**config.mk**
```make
export PLATFORM = ihp-sg13g2
export DESIGN_NAME = gray_step_tracker
export DESIGN_NICKNAME = d
export VERILOG_FILES = /design/src/rtl/gray_step_tracker_pkg.sv /design/src/rtl/gray_step_tracker_gray2bin4bit.sv /design/src/rtl/gray_step_tracker.sv
export SDC_FILE = /design/constraint.sdc
export NUM_CORES = 1
export LEC_CHECK = 0
export CAP_MARGIN = 30
export CORE_MARGIN = 20
export CORE_UTILIZATION = 45
export CTS_CLUSTER_DIAMETER = 200
export DETAILED_ROUTE_END_ITERATION = 12
export DONT_BUFFER_PORTS = 1
export GPL_ROUTABILITY_DRIVEN = 0
export HOLD_SLACK_MARGIN = 0.03
export PLACE_DENSITY_LB_ADDON = 0.08
export SETUP_SLACK_MARGIN = 0.02
export SYNTH_ARGS = -nofsm -noshare
export SYNTH_HDL_FRONTEND = slang
export SYNTH_SLANG_ARGS = --single-unit
```
**constraint.sdc**
```tcl
create_clock -name clk -period 2 [get_ports clk]
set_input_delay 0.5 -clock clk [delete_from_list [all_inputs] [get_ports clk]]
set_output_delay 0.5 -clock clk [all_outputs]
set_load 0.005 [all_outputs]
```
**src/rtl/gray_step_tracker_pkg.sv**
```systemverilog
// Shared types and constants for the Gray-coded position step tracker.
// Holds the tracker state encoding, field widths and the step-delta helper.
package gray_step_tracker_pkg;

    localparam int GRAY_W    = 4;
    localparam int ERR_CNT_W = 4;

    localparam logic [ERR_CNT_W-1:0] ERR_CNT_MAX = '1;

    typedef enum logic [1:0] {
        UNLOCKED = 2'd0,
        TRACK    = 2'd1,
        FAULT    = 2'd2
    } state_e;

    // Modular distance from the previous binary position to the new one.
    function automatic logic [GRAY_W-1:0] step_delta(
        input logic [GRAY_W-1:0] cur_b,
        input logic [GRAY_W-1:0] prev_b
    );
        return cur_b - prev_b;
    endfunction

endpackage

```
**src/rtl/gray_step_tracker_gray2bin4bit.sv**
```systemverilog
// Combinational 4-bit Gray-to-binary converter.
// Each binary bit is the XOR of all Gray bits at or above its position.
module gray2bin4bit
    import gray_step_tracker_pkg::*;
(
    input  logic [GRAY_W-1:0] gin,
    output logic [GRAY_W-1:0] bout
);

    assign bout[GRAY_W-1] = gin[GRAY_W-1];

    generate
        for (genvar gi = GRAY_W - 2; gi >= 0; gi--) begin : g_bit
            assign bout[gi] = bout[gi+1] ^ gin[gi];
        end
    endgenerate

endmodule

```
**src/rtl/gray_step_tracker.sv**
```systemverilog
// Tracks a 4-bit Gray-coded position stream, accumulating single steps into pos
// and flagging illegal multi-bit jumps; all outputs come straight from flops.
module gray_step_tracker
    import gray_step_tracker_pkg::*;
#(
    parameter int POS_W = 8
) (
    input  logic                 clk,
    input  logic                 rst,
    input  logic                 gin_valid,
    input  logic [GRAY_W-1:0]    gin,
    input  logic                 pos_clr,
    output logic [POS_W-1:0]     pos,
    output logic                 step,
    output logic                 dir,
    output logic                 err,
    output logic [ERR_CNT_W-1:0] err_cnt,
    output logic                 locked
);

    state_e               state_q,   state_d;
    logic [GRAY_W-1:0]    prev_b_q,  prev_b_d;
    logic [POS_W-1:0]     pos_q,     pos_d;
    logic                 step_q,    step_d;
    logic                 dir_q,     dir_d;
    logic                 err_q,     err_d;
    logic [ERR_CNT_W-1:0] err_cnt_q, err_cnt_d;
    logic                 locked_q,  locked_d;

    logic [GRAY_W-1:0]    bin;
    logic [GRAY_W-1:0]    delta;

    gray2bin4bit u_gray2bin (
        .gin  (gin),
        .bout (bin)
    );

    assign delta = step_delta(bin, prev_b_q);

    always_comb begin
        state_d   = state_q;
        prev_b_d  = prev_b_q;
        pos_d     = pos_q;
        step_d    = 1'b0;
        dir_d     = dir_q;
        err_d     = 1'b0;
        err_cnt_d = err_cnt_q;

        if (gin_valid) begin
            prev_b_d = bin;
            case (state_q)
                TRACK: begin
                    if (delta == GRAY_W'(1)) begin
                        pos_d  = pos_q + POS_W'(1);
                        step_d = 1'b1;
                        dir_d  = 1'b1;
                    end else if (delta == {GRAY_W{1'b1}}) begin
                        pos_d  = pos_q - POS_W'(1);
                        step_d = 1'b1;
                        dir_d  = 1'b0;
                    end else if (delta != '0) begin
                        err_d   = 1'b1;
                        state_d = FAULT;
                        if (err_cnt_q != ERR_CNT_MAX) begin
                            err_cnt_d = err_cnt_q + ERR_CNT_W'(1);
                        end
                    end
                end
                default: begin
                    // First sample after reset or a fault only establishes the reference.
                    state_d = TRACK;
                end
            endcase
        end

        if (pos_clr) begin
            pos_d = '0;
        end

        locked_d = (state_d == TRACK);
    end

    always_ff @(posedge clk) begin
        if (rst) begin
            state_q   <= UNLOCKED;
            prev_b_q  <= '0;
            pos_q     <= '0;
            step_q    <= 1'b0;
            dir_q     <= 1'b0;
            err_q     <= 1'b0;
            err_cnt_q <= '0;
            locked_q  <= 1'b0;
        end else begin
            state_q   <= state_d;
            prev_b_q  <= prev_b_d;
            pos_q     <= pos_d;
            step_q    <= step_d;
            dir_q     <= dir_d;
            err_q     <= err_d;
            err_cnt_q <= err_cnt_d;
            locked_q  <= locked_d;
        end
    end

    assign pos     = pos_q;
    assign step    = step_q;
    assign dir     = dir_q;
    assign err     = err_q;
    assign err_cnt = err_cnt_q;
    assign locked  = locked_q;

endmodule

```
==> run_results.csv, run 1 <==
group,metric,value,unit
critical_path,crit_top_cell,"xor2_1",
critical_path,crit_arrival,1910,ps
min_path,hp-class,"flip-flop to flip-flop",
power,ir_worst_vdd,0.002011,V
critical_path,path_buf_inv,1,
floorplan,io_pins,24,
clock_tree,cts_max_level,2,
sta,layout_min_cycle_time,1848,ps
critical_path,worstPathRequired,2060,ps
routing,wl_per_cell,21.22,µm
global_route,grtUsageTotal,0.04897,
critical_path,reg2reg_to,"pos[2]",
logic_synthesis,synth.most_common_cell,"dfrbpq_1",
routing,antenna_left,0,
sta,maxSlewViolCount,0,
min_path,worstHoldStart,"state_q[1]",
global_route,use_metal2,0.1314,
clock_tree,postCtsSetupBuffers,0,
clock_tree,clkLatencyLatePin,190,ps
sta,setup_viol,0,
placed_design,hpwl,3.795,mm
critical_path,worst_setup_path_end_kind,"flip-flop",
floorplan,die_y,120.3,µm
routing,dr.pass1.iters,4,
routing,num_vias,1372,
sta,finalHoldViolations,0,
critical_path,path_cells,"xor2_1 -> xor2_1 -> xnor2_1 -> mux2_2 -> a221oi_1 -> buf_8 -> mux2_1 -> or3_2 -> a21oi_1",
clock_tree,cts.sinks,22,
critical_path,slowest_delay,210,ps
global_route,grt-ovfl-total,0,
sta,rsz0062_at_grt,"no",
clock_tree,clk_path_buf_depth,2,
clock_tree,cts_buffers,5,
min_path,hold_depth,2,
logic_synthesis,synth_area_leader_cell,"dfrbpq_1",
routing,drt_iter0_drc,79,
global_route,grt_pass1_vias,1322,
floorplan,die_w,120.3,µm
clock_tree,cts_hold_buf,0,
clock_tree,root_buffer,"buf_4",
global_route,top_usage_layer,"Metal2",
logic_synthesis,synth_cell_types,32,
routing,routed_wl,4.839,mm
critical_path,start_kind,"input pin",
logic_synthesis,yosysWarnings,1,
clock_tree,clk_pin_slew,50,ps
floorplan,die_area,0.01448,mm²
logic_synthesis,ys_ff_latch,22,
global_route,grt.metal3_usage,0.07182,
power,p_leak,190.6,nW
critical_path,critPathKind,"input pin to flip-flop",
logic_synthesis,synth_seq_area_share,0.3713,
sta,tightest_slew,288.7,ps
critical_path,reg2reg_depth,11,
floorplan,placementRows,20,
critical_path,r2r_start,"prev_b_q[1]",
floorplan,core,0.006060,mm²
routing,drcViolationCount,0,
logic_synthesis,synth_top_area_frac,0.3713,
global_route,antenna_found_initial,0,
critical_path,cp_max_fo,12,
logic_synthesis,synth_flop_cell,"dfrbpq_1",
global_route,grt_max_degree,16,
outcome,outcome,"completed",
sta,maxSlewHeadroom,0.8849,
final_layout,antenna_cells,0,
placed_design,place_ws,-47.79,ps
sta,drv_fanout,0,
critical_path,crit_slowest_cell,"mux2_2",
logic_synthesis,syn_avg_cell_area,14.59,µm²
floorplan,n_tap_cell,0,
routing,viasPerCell,6.018,
logic_synthesis,synth_area_leaders,"dfrbpq_1 (37%), a21oi_1 (5.3%), mux2_1 (5.0%)",
min_path,hold_end,"state_q[1]",
logic_synthesis,synth_common_cells,"dfrbpq_1 (22), a21oi_1 (17), nor2_1 (14)",
final_layout,nFillCells,376,
sta,whs,302.1,ps
clock_tree,cts_tree,"done",
critical_path,crit_family,"XOR/XNOR gates",
placed_design,portBuffers,0,
sta,fin_ws,152.2,ps
logic_synthesis,syn_inst,199,
global_route,grt_use_metal4,0.0003334,
sta,period_share,0.9239,
critical_path,rrSetupSlack,210,ps
clock_tree,post_cts_resize_count,0,
final_layout,nets,236,
power,p_per_area,307.5,mW/mm²
logic_synthesis,synth.cell_area,0.002903,mm²
final_layout,syn_to_final_growth,7.625,%
global_route,grt_pass1_wl,7.934,mm
flow_run,maxCapViolCount,0,
final_layout,drive_gt1_frac,0.07895,
sta,fmax,541.2,MHz
sta,fin_skew,4.298,ps
floorplan,start_util,0.4790,
==> report_power, final <==
| part | internal (mW) | total (mW) | switching (mW) |
|---|---|---|---|
| combinational | 0.0733 | 0.143 | 0.0692 |
| clock | 0.0952 | 0.193 | 0.0974 |
| sequential | 0.614 | 0.625 | 0.0116 |
| total | 0.782 | 0.961 | 0.178 |
==> area by class of cell <==
cell class / count / area [µm²] / area share
multi-input combinational: 153 / 1620 / 0.5186
sequential: 22 / 1078 / 0.3449
tie: 22 / 159.7 / 0.05110
timing repair buffer: 14 / 128.8 / 0.04123
clock buffer: 5 / 72.58 / 0.02323
inverter: 10 / 54.43 / 0.01742
clock inverter: 2 / 10.89 / 0.003484
==> cells by family after synthesis <==
| group | Yosys count | share of synthesized area |
|---|---|---|
| compound gates | 40 | 0.1443 |
| xor+xnor | 9 | 0.04500 |
| buf+inv | 23 | 0.06813 |
| flops | 22 | 0.3713 |
| mux | 10 | 0.06375 |
| other cells | 1 | 0.002500 |
| simple gates | 94 | 0.3050 |
==> worst max-delay path by stage <==
| stage | start | end | slack (ps) | depth (start not counted) |
|---|---|---|---|---|
| 6_report | gin[2] | pos[2] | 150 | 9 |
| 5_1_grt | gin[2] | pos[2] | 40 | 9 |
| 3_5_place_dp | gin[2] | pos[2] | -50 | 9 |
| 4_1_cts | gin[2] | pos[2] | 150 | 9 |
| 2_1_floorplan | gin[3] | pos[7] | -100 | 10 |
| 3_3_place_gp | gin[2] | pos[2] | 2 | 9 |
==> per-layer routing <==
metal	routed length [µm]	vias to the layer above
Metal5	0	-
Metal3	1983	29
Metal2	2717	603
Metal1	-	740
Metal4	139	0
==> layout by cell type, fill, tap and decap left out, drive strengths merged, types with 2 or more instances in the layout <==
| cell | synthesis | layout |
|---|---|---|
| nor2b | 4 | 4 |
| nand3 | 11 | 11 |
| tiehi | 1 | 22 |
| or2 | 6 | 6 |
| and3 | 5 | 5 |
| nand2b | 12 | 12 |
| a22oi | 3 | 3 |
| xor2 | 5 | 5 |
| and2 | 10 | 10 |
| xnor2 | 4 | 4 |
| or3 | 9 | 9 |
| mux2 | 10 | 10 |
| a21o | 2 | 2 |
| inv | 10 | 12 |
| buf | 13 | 19 |
| nand2 | 13 | 13 |
| nor2 | 14 | 14 |
| dfrbpq | 22 | 22 |
| nand3b | 3 | 3 |
| a221oi | 7 | 7 |
| o21ai | 10 | 10 |
| nor3 | 4 | 4 |
| a21oi | 18 | 18 |
==> worst register-to-register path: cells and delay by family, from the launching register on <==
kind	cells	stage delay (ps)
AO/OA/AOI/OAI	6	730
AND/OR/NAND/NOR	2	330
buffers and inverters	3	380
flip-flops	1	220
==> flip-flops by register name, summed over array words and instances (netlist names) <==
register,flops
locked,1
prev_b_q,4
state_q,2
err,1
step,1
dir,1
err_cnt,4
pos,8
==> through the flow <==
step	utilization	cells	area (µm²)	power [mW]	TNS, ps
2_1_floorplan	-	220	3057	0.7538	-502.0
3_3_place_gp	0.5015	221	3039	0.7707	0
3_5_place_dp	0.5015	221	3039	0.7742	-186.1
4_1_cts	0.5153	228	3123	0.9705	0
5_1_grt	0.5156	228	3124	1.005	0
6_report	0.5156	228	3124	0.9606	0
No activity file was read; power rests on OpenSTA's default activity.
==> inputs of run 2 (changes only) <==
--- a/config.mk
+++ b/config.mk
@@ -6,8 +6,10 @@
 export NUM_CORES = 1
 export LEC_CHECK = 0
 export CAP_MARGIN = 30
+export CELL_PAD_IN_SITES_DETAIL_PLACEMENT = 1
+export CELL_PAD_IN_SITES_GLOBAL_PLACEMENT = 1
 export CORE_MARGIN = 20
-export CORE_UTILIZATION = 45
+export CORE_UTILIZATION = 44
 export CTS_CLUSTER_DIAMETER = 200
 export DETAILED_ROUTE_END_ITERATION = 12
 export DONT_BUFFER_PORTS = 1
==> run 2 against run 1 <==
  * Global-route usage grew 0.49 points
  * Combinational power hardly changed
  * Clock power about the same
  * Via count is 0.58% higher
  * Worst hold slack improved by 5.7 ps
  * Total power about the same
  * Fmax grew 0.11%
  * Sequential power about the same
  * Routed wire length increased by 9.7%
  * Sequential cell count is the same
  * Die area up 1.5%
  * Register-to-register slack worse by 40 ps
==> run_results.csv, run 2 (synthesis gave the netlist of run 1 again) <==
group,metric,value,unit
global_route,grtUsageTotal,0.05382,
routing,drt_iter0_drc,117,
critical_path,worstPathRequired,2070,ps
min_path,worstHoldStart,"state_q[1]",
sta,rsz0062_at_grt,"no",
floorplan,die_area,0.01470,mm²
placed_design,post_dp_cell_area,0.003037,mm²
critical_path,rrSetupSlack,170,ps
sta,period_share,0.9228,
clock_tree,root_buffer,"buf_4",
sta,fin_skew,4.046,ps
floorplan,start_util,0.4762,
final_layout,syn_to_final_growth,7.625,%
floorplan,io_pins,24,
routing,dr.pass1.iters,4,
critical_path,crit_top_cell,"xor2_1",
routing,antenna_left,0,
sta,drv_fanout,0,
sta,setup_viol,0,
critical_path,reg2reg_to,"pos[2]",
sta,tns,0,ps
power,p_per_area,307.4,mW/mm²
sta,finalHoldViolations,0,
final_layout,largest_register_ffs,8,
clock_tree,cts_max_level,2,
clock_tree,post_cts_resize_count,0,
critical_path,slowest_delay,200,ps
critical_path,r2r_start,"prev_b_q[0]",
power,p_total,0.9604,mW
clock_tree,cts.sinks,22,
routing,routed_wl,5.310,mm
sta,layout_min_cycle_time,1846,ps
power,p_leak,172.1,nW
routing,topRoutingLayerUsed,"Metal4",
final_layout,final_cell_mix,"dfrbpq_1 (22), tiehi (22), a21oi_1 (17)",
critical_path,worst_setup_path_end_kind,"flip-flop",
global_route,antenna_found_initial,0,
power,ir_worst_vdd,0.003141,V
final_layout,antenna_cells,0,
placed_design,place_ws,-58.97,ps
floorplan,die_y,121.2,µm
global_route,grt-ovfl-total,0,
min_path,hp-class,"flip-flop to flip-flop",
clock_tree,cts_tree,"done",
routing,wl_metal3,2.310,mm
sta,maxSlewHeadroom,0.9079,
floorplan,n_tap_cell,0,
min_path,hold_end,"state_q[1]",
min_path,hold_depth,2,
outcome,outcome,"completed",
routing,num_vias,1380,
routing,drcViolationCount,0,
routing,wl_per_cell,23.19,µm
sta,maxSlewViolCount,0,
critical_path,crit_slowest_cell,"mux2_2",
global_route,grt_pass1_wl,8.834,mm
flow_run,maxCapViolCount,0,
critical_path,reg2reg_depth,9,
critical_path,crit_arrival,1910,ps
critical_path,path_cells,"xor2_1 -> xor2_1 -> xnor2_1 -> mux2_2 -> a221oi_1 -> buf_2 -> mux2_1 -> or3_2 -> a21oi_1",
clock_tree,clk_pin_slew,40,ps
critical_path,cp_max_fo,12,
critical_path,critPathKind,"input pin to flip-flop",
clock_tree,cts_buffers,5,
placed_design,portBuffers,0,
clock_tree,clkLatencyLatePin,190,ps
global_route,grt_max_degree,16,
floorplan,placementRows,20,
placed_design,hpwl,4.268,mm
routing,wl_metal4,61,µm
final_layout,fin_area,0.003124,mm²
clock_tree,clk_path_buf_depth,2,
clock_tree,cts_hold_buf,0,
clock_tree,postCtsSetupBuffers,0,
sta,whs,307.8,ps
routing,viasPerCell,6.026,
routing,wl_metal2,2.939,mm
floorplan,core,0.006096,mm²
critical_path,start_kind,"input pin",
sta,fin_ws,154.3,ps
floorplan,die_w,121.2,µm
final_layout,drive_gt1_frac,0.07860,
sta,fmax,541.8,MHz
global_route,grt_pass1_vias,1432,
sta,tightest_slew,230.8,ps
final_layout,nFillCells,445,
final_layout,nets,237,
[run 2: changes by cell type in the layout (fill, tap and decap cells not counted), sizes merged]
cell,previous run,this run
buf,19,20
[run 2: worst max-delay path by stage]
stage                            from    endpoint  slack (ps)  cells after the start
after CTS                      gin[3]      pos[2]         150                      9
after floorplan                gin[3]      pos[7]        -100                     10
after detailed placement       gin[2]      pos[3]         -60                      9
after global routing      prev_b_q[1]  err_cnt[1]          20                     11
after global placement         gin[2]      pos[7]          20                      9
final                          gin[2]      pos[2]         150                      9
[run 2: worst max-delay path: cells and delay by family]
| family | cells | cell delay (ps) |
|---|---|---|
| compound gates | 2 | 230 |
| buf+inv | 1 | 200 |
| xor+xnor | 3 | 410 |
| mux | 2 | 390 |
| simple gates | 1 | 160 |
[run 2: stage by stage]
| stage | instances | util |
|---|---|---|
| floorplan | 220 | - |
| global placement | 222 | 0.4982 |
| detailed placement | 222 | 0.4982 |
| CTS | 229 | 0.5119 |
| global route | 229 | 0.5125 |
| finish | 229 | 0.5125 |
[run 2: where the power goes]
group          internal (mW)  switching [mW]
Combinational         0.0711          0.0701
Sequential             0.614          0.0131
Clock                 0.0951          0.0969
[run 2: cell type report]
type	count	area, µm²	area share
inverters	10	54.43	0.01742
clock buffers	5	72.58	0.02323
repair buffers	15	125.2	0.04007
multi-input cells	153	1624	0.5197
tie cells	22	159.7	0.05110
clock inverters	2	10.89	0.003484
flip-flops and latches	22	1078	0.3449
[run 2: per-layer routing]
layer | up-vias | global-route usage
Metal3 | 20 | 0.08126
Metal5 | - | 0
Metal2 | 620 | 0.1415
Metal4 | 0 | 0
Metal1 | 740 | -
==> inputs of run 3 (changes only) <==
--- a/config.mk
+++ b/config.mk
@@ -14,9 +14,10 @@
 export DETAILED_ROUTE_END_ITERATION = 12
 export DONT_BUFFER_PORTS = 1
 export GPL_ROUTABILITY_DRIVEN = 0
-export HOLD_SLACK_MARGIN = 0.03
+export HOLD_SLACK_MARGIN = 0.12
 export PLACE_DENSITY_LB_ADDON = 0.08
 export SETUP_SLACK_MARGIN = 0.02
 export SYNTH_ARGS = -nofsm -noshare
 export SYNTH_HDL_FRONTEND = slang
+export SYNTH_HIERARCHICAL = 1
 export SYNTH_SLANG_ARGS = --single-unit
==> run 3 against run 2 <==
  * Sequential cell count stayed put
  * Largest power group unchanged
  * First-iteration DRC count is 45% lower
  * Global-route usage is 0.086 points lower
  * Highest routed layer unchanged
  * Non-clock buffer count is 9 higher
  * Critical path type unchanged
==> run_results.csv, run 3 <==
group,metric,value,unit
critical_path,crit_family,"XOR/XNOR gates",
floorplan,die_y,114.5,µm
clock_tree,cts_hold_buf,0,
min_path,hp-class,"flip-flop to flip-flop",
floorplan,io_pins,24,
min_path,worstHoldStart,"state_q[1]",
critical_path,crit_slowest_cell,"xor2_1",
logic_synthesis,synth_seq_area_share,0.4410,
sta,drv_fanout,0,
final_layout,drive_gt1_frac,0.1400,
critical_path,crit_arrival,2010,ps
floorplan,start_util,0.4604,
global_route,grtUsageTotal,0.05296,
placed_design,hpwl,3.570,mm
logic_synthesis,synth_top_area_frac,0.4410,
placed_design,post_dp_cell_area,0.002713,mm²
logic_synthesis,synth_flop_cell,"dfrbpq_1",
final_layout,antenna_cells,0,
floorplan,die_area,0.01312,mm²
clock_tree,clk_pin_slew,50,ps
global_route,antenna_found_initial,0,
global_route,grt-ovfl-total,0,
critical_path,cp_max_fo,5,
floorplan,die_w,114.5,µm
clock_tree,cts_max_level,2,
power,seqPwrFrac,0.632,
critical_path,r2r_start,"prev_b_q[1]",
logic_synthesis,synth.most_common_cell,"dfrbpq_1",
logic_synthesis,syn_inst,155,
final_layout,nets,208,
power,p_int,0.7975,mW
sta,maxSlewViolCount,0,
placed_design,portBuffers,0,
floorplan,placementRows,19,
critical_path,slowest_delay,230,ps
clock_tree,clkLatencyLatePin,190,ps
clock_tree,clk_path_buf_depth,2,
logic_synthesis,synth.cell_area,0.002444,mm²
placed_design,dp.cells,189,
critical_path,path_buf_inv,3,
logic_synthesis,yosysWarnings,4,
routing,wl_per_cell,22.94,µm
sta,fmax,518.3,MHz
critical_path,worstPathRequired,2080,ps
power,power.switching,0.1965,mW
outcome,outcome,"completed",
floorplan,core,0.005309,mm²
clock_tree,cts.sinks,22,
routing,antenna_left,0,
global_route,grt_pass1_vias,1229,
power,p_per_area,348.1,mW/mm²
sta,finalHoldViolations,0,
logic_synthesis,ys_ff_latch,22,
flow_run,maxCapViolCount,0,
sta,tightest_slew,187.8,ps
critical_path,worst_setup_path_end_kind,"flip-flop",
global_route,grt_max_degree,14,
routing,routed_wl,4.588,mm
final_layout,fin_area,0.002856,mm²
clock_tree,cts_buffers,5,
final_layout,fin_cells,200,
global_route,grt_pass1_wl,7.596,mm
power,p_comb_frac,0.168,
routing,drcViolationCount,0,
logic_synthesis,synth_cell_types,32,
sta,setup_viol,0,
logic_synthesis,synth_common_cells,"dfrbpq_1 (22), a21oi_1 (18), nand2_1 (11), nor2_1 (11), o21ai_1 (10)",
final_layout,final_cell_mix,"dfrbpq_1 (22), tiehi (22), buf_1 (17)",
critical_path,start_kind,"input pin",
critical_path,critPathKind,"input pin to flip-flop",
sta,period_share,0.9646,
floorplan,n_tap_cell,0,
power,p_clk_frac,0.200,
routing,dr.pass1.iters,4,
clock_tree,root_buffer,"buf_4",
logic_synthesis,synth_area_leader_cell,"dfrbpq_1",
critical_path,path_cells,"xor2_1 -> xor2_1 -> buf_1 -> xnor2_1 -> buf_1 -> a22oi_1 -> or2_2 -> nand4_1 -> nand3_1 -> buf_2 -> a21oi_2 -> mux2_1",
power,swShare,0.1976,
sta,layout_min_cycle_time,1929,ps
final_layout,largest_register_ffs,8,
sta,maxSlewHeadroom,0.9251,
final_layout,syn_to_final_growth,16.85,%
clock_tree,cts_tree,"done",
critical_path,startpoint,"gin[2]",
power,p_leak,143.5,nW
logic_synthesis,syn_avg_cell_area,15.77,µm²
power,ir_worst_vdd,0.001770,V
sta,rsz0062_at_grt,"yes",
routing,num_vias,1161,
routing,viasPerCell,5.805,
sta,fin_skew,2.982,ps
logic_synthesis,synth_area_leaders,"dfrbpq_1 (44%), a21oi_1 (6.7%), mux2_2 (4.9%)",
routing,drt_iter0_drc,64,
## run 3: changes by cell type after synthesis, sizes merged, moves of 4 or more
| cell | previous run | this run |
|---|---|---|
| buf | 13 | 7 |
| and2 | 10 | 5 |
| nor2b | 4 | 8 |
| nand2b | 12 | 4 |
| a221oi | 7 | 0 |
| inv | 10 | 6 |
## run 3: tightest hold or removal path: stages (launching register included)
cell      delay (ps)
dfrbpq_1         180
a21oi_1           70
nor2_1            30
## run 3: path summary, 6_finish.rpt
| check | to | slack, ps | cells past startpoint |
|---|---|---|---|
| min | state_q[1] | 320 | 2 |
| max reg2reg | pos[6] | 520 | 9 |
| max | pos[6] | 70 | 12 |
| min reg2reg | state_q[1] | 320 | 2 |
## run 3: area by class of cell
| cell class | count | area (µm²) |
|---|---|---|
| Inverter | 6 | 32.66 |
| Clock inverter | 2 | 10.89 |
| Tie cell | 22 | 159.7 |
| Multi-Input combinational cell | 119 | 1281 |
| Sequential cell | 22 | 1078 |
| Clock buffer | 5 | 72.58 |
| Fill cell | 378 | 2453 |
| Timing Repair Buffer | 24 | 221.4 |
## run 3: metrics by stage
stage / setup slack, ps / utilization / power, mW / hold WS (ps) / TNS, ps
final: 70.76 / 0.5379 / 0.9941 / 316.7 / 0
after global routing: -56.80 / 0.5379 / 1.040 / 339.9 / -383.6
after CTS: 45.48 / 0.5267 / 0.9906 / 320.5 / 0
after detailed placement: -158.4 / 0.5109 / 0.7917 / 306.5 / -2116
after global placement: -34.64 / 0.5109 / 0.7836 / 303.8 / -174.9
after floorplan: -55.05 / - / 0.7513 / 293.0 / -373.6
## run 3: logic make-up after synthesis
group | share of synthesized area
flip-flops | 0.4410
other | 0.002970
buffers and inverters | 0.04455
XOR/XNOR | 0.05939
AND/OR/NAND/NOR | 0.2547
AO/OA/AOI/OAI | 0.1336
multiplexers | 0.06385
## run 3: layer usage
layer | global-route usage | wire length [µm] | share of wire
Metal2 | 0.1430 | 2783 | 0.61
Metal3 | 0.07725 | 1789 | 0.39
Metal4 | 0 | 15 | 0.0033
Metal5 | 0 | 0 | 0
## run 3: repair_timing
item                                   4_1_cts  5_1_grt
setup endpoints to repair                    0       17
endpoints found under the hold margin        0        0
setup buffers                                0        4
gates resized for setup                      0        5
## run 3: power by group through the flow
stage / clock (mW) / sequential, mW / combinational (mW)
2_1_floorplan: 0 / 0.633 / 0.119
3_3_place_gp: 0 / 0.636 / 0.147
3_5_place_dp: 0 / 0.637 / 0.155
4_1_cts: 0.206 / 0.629 / 0.156
5_1_grt: 0.225 / 0.630 / 0.186
6_report: 0.199 / 0.628 / 0.167
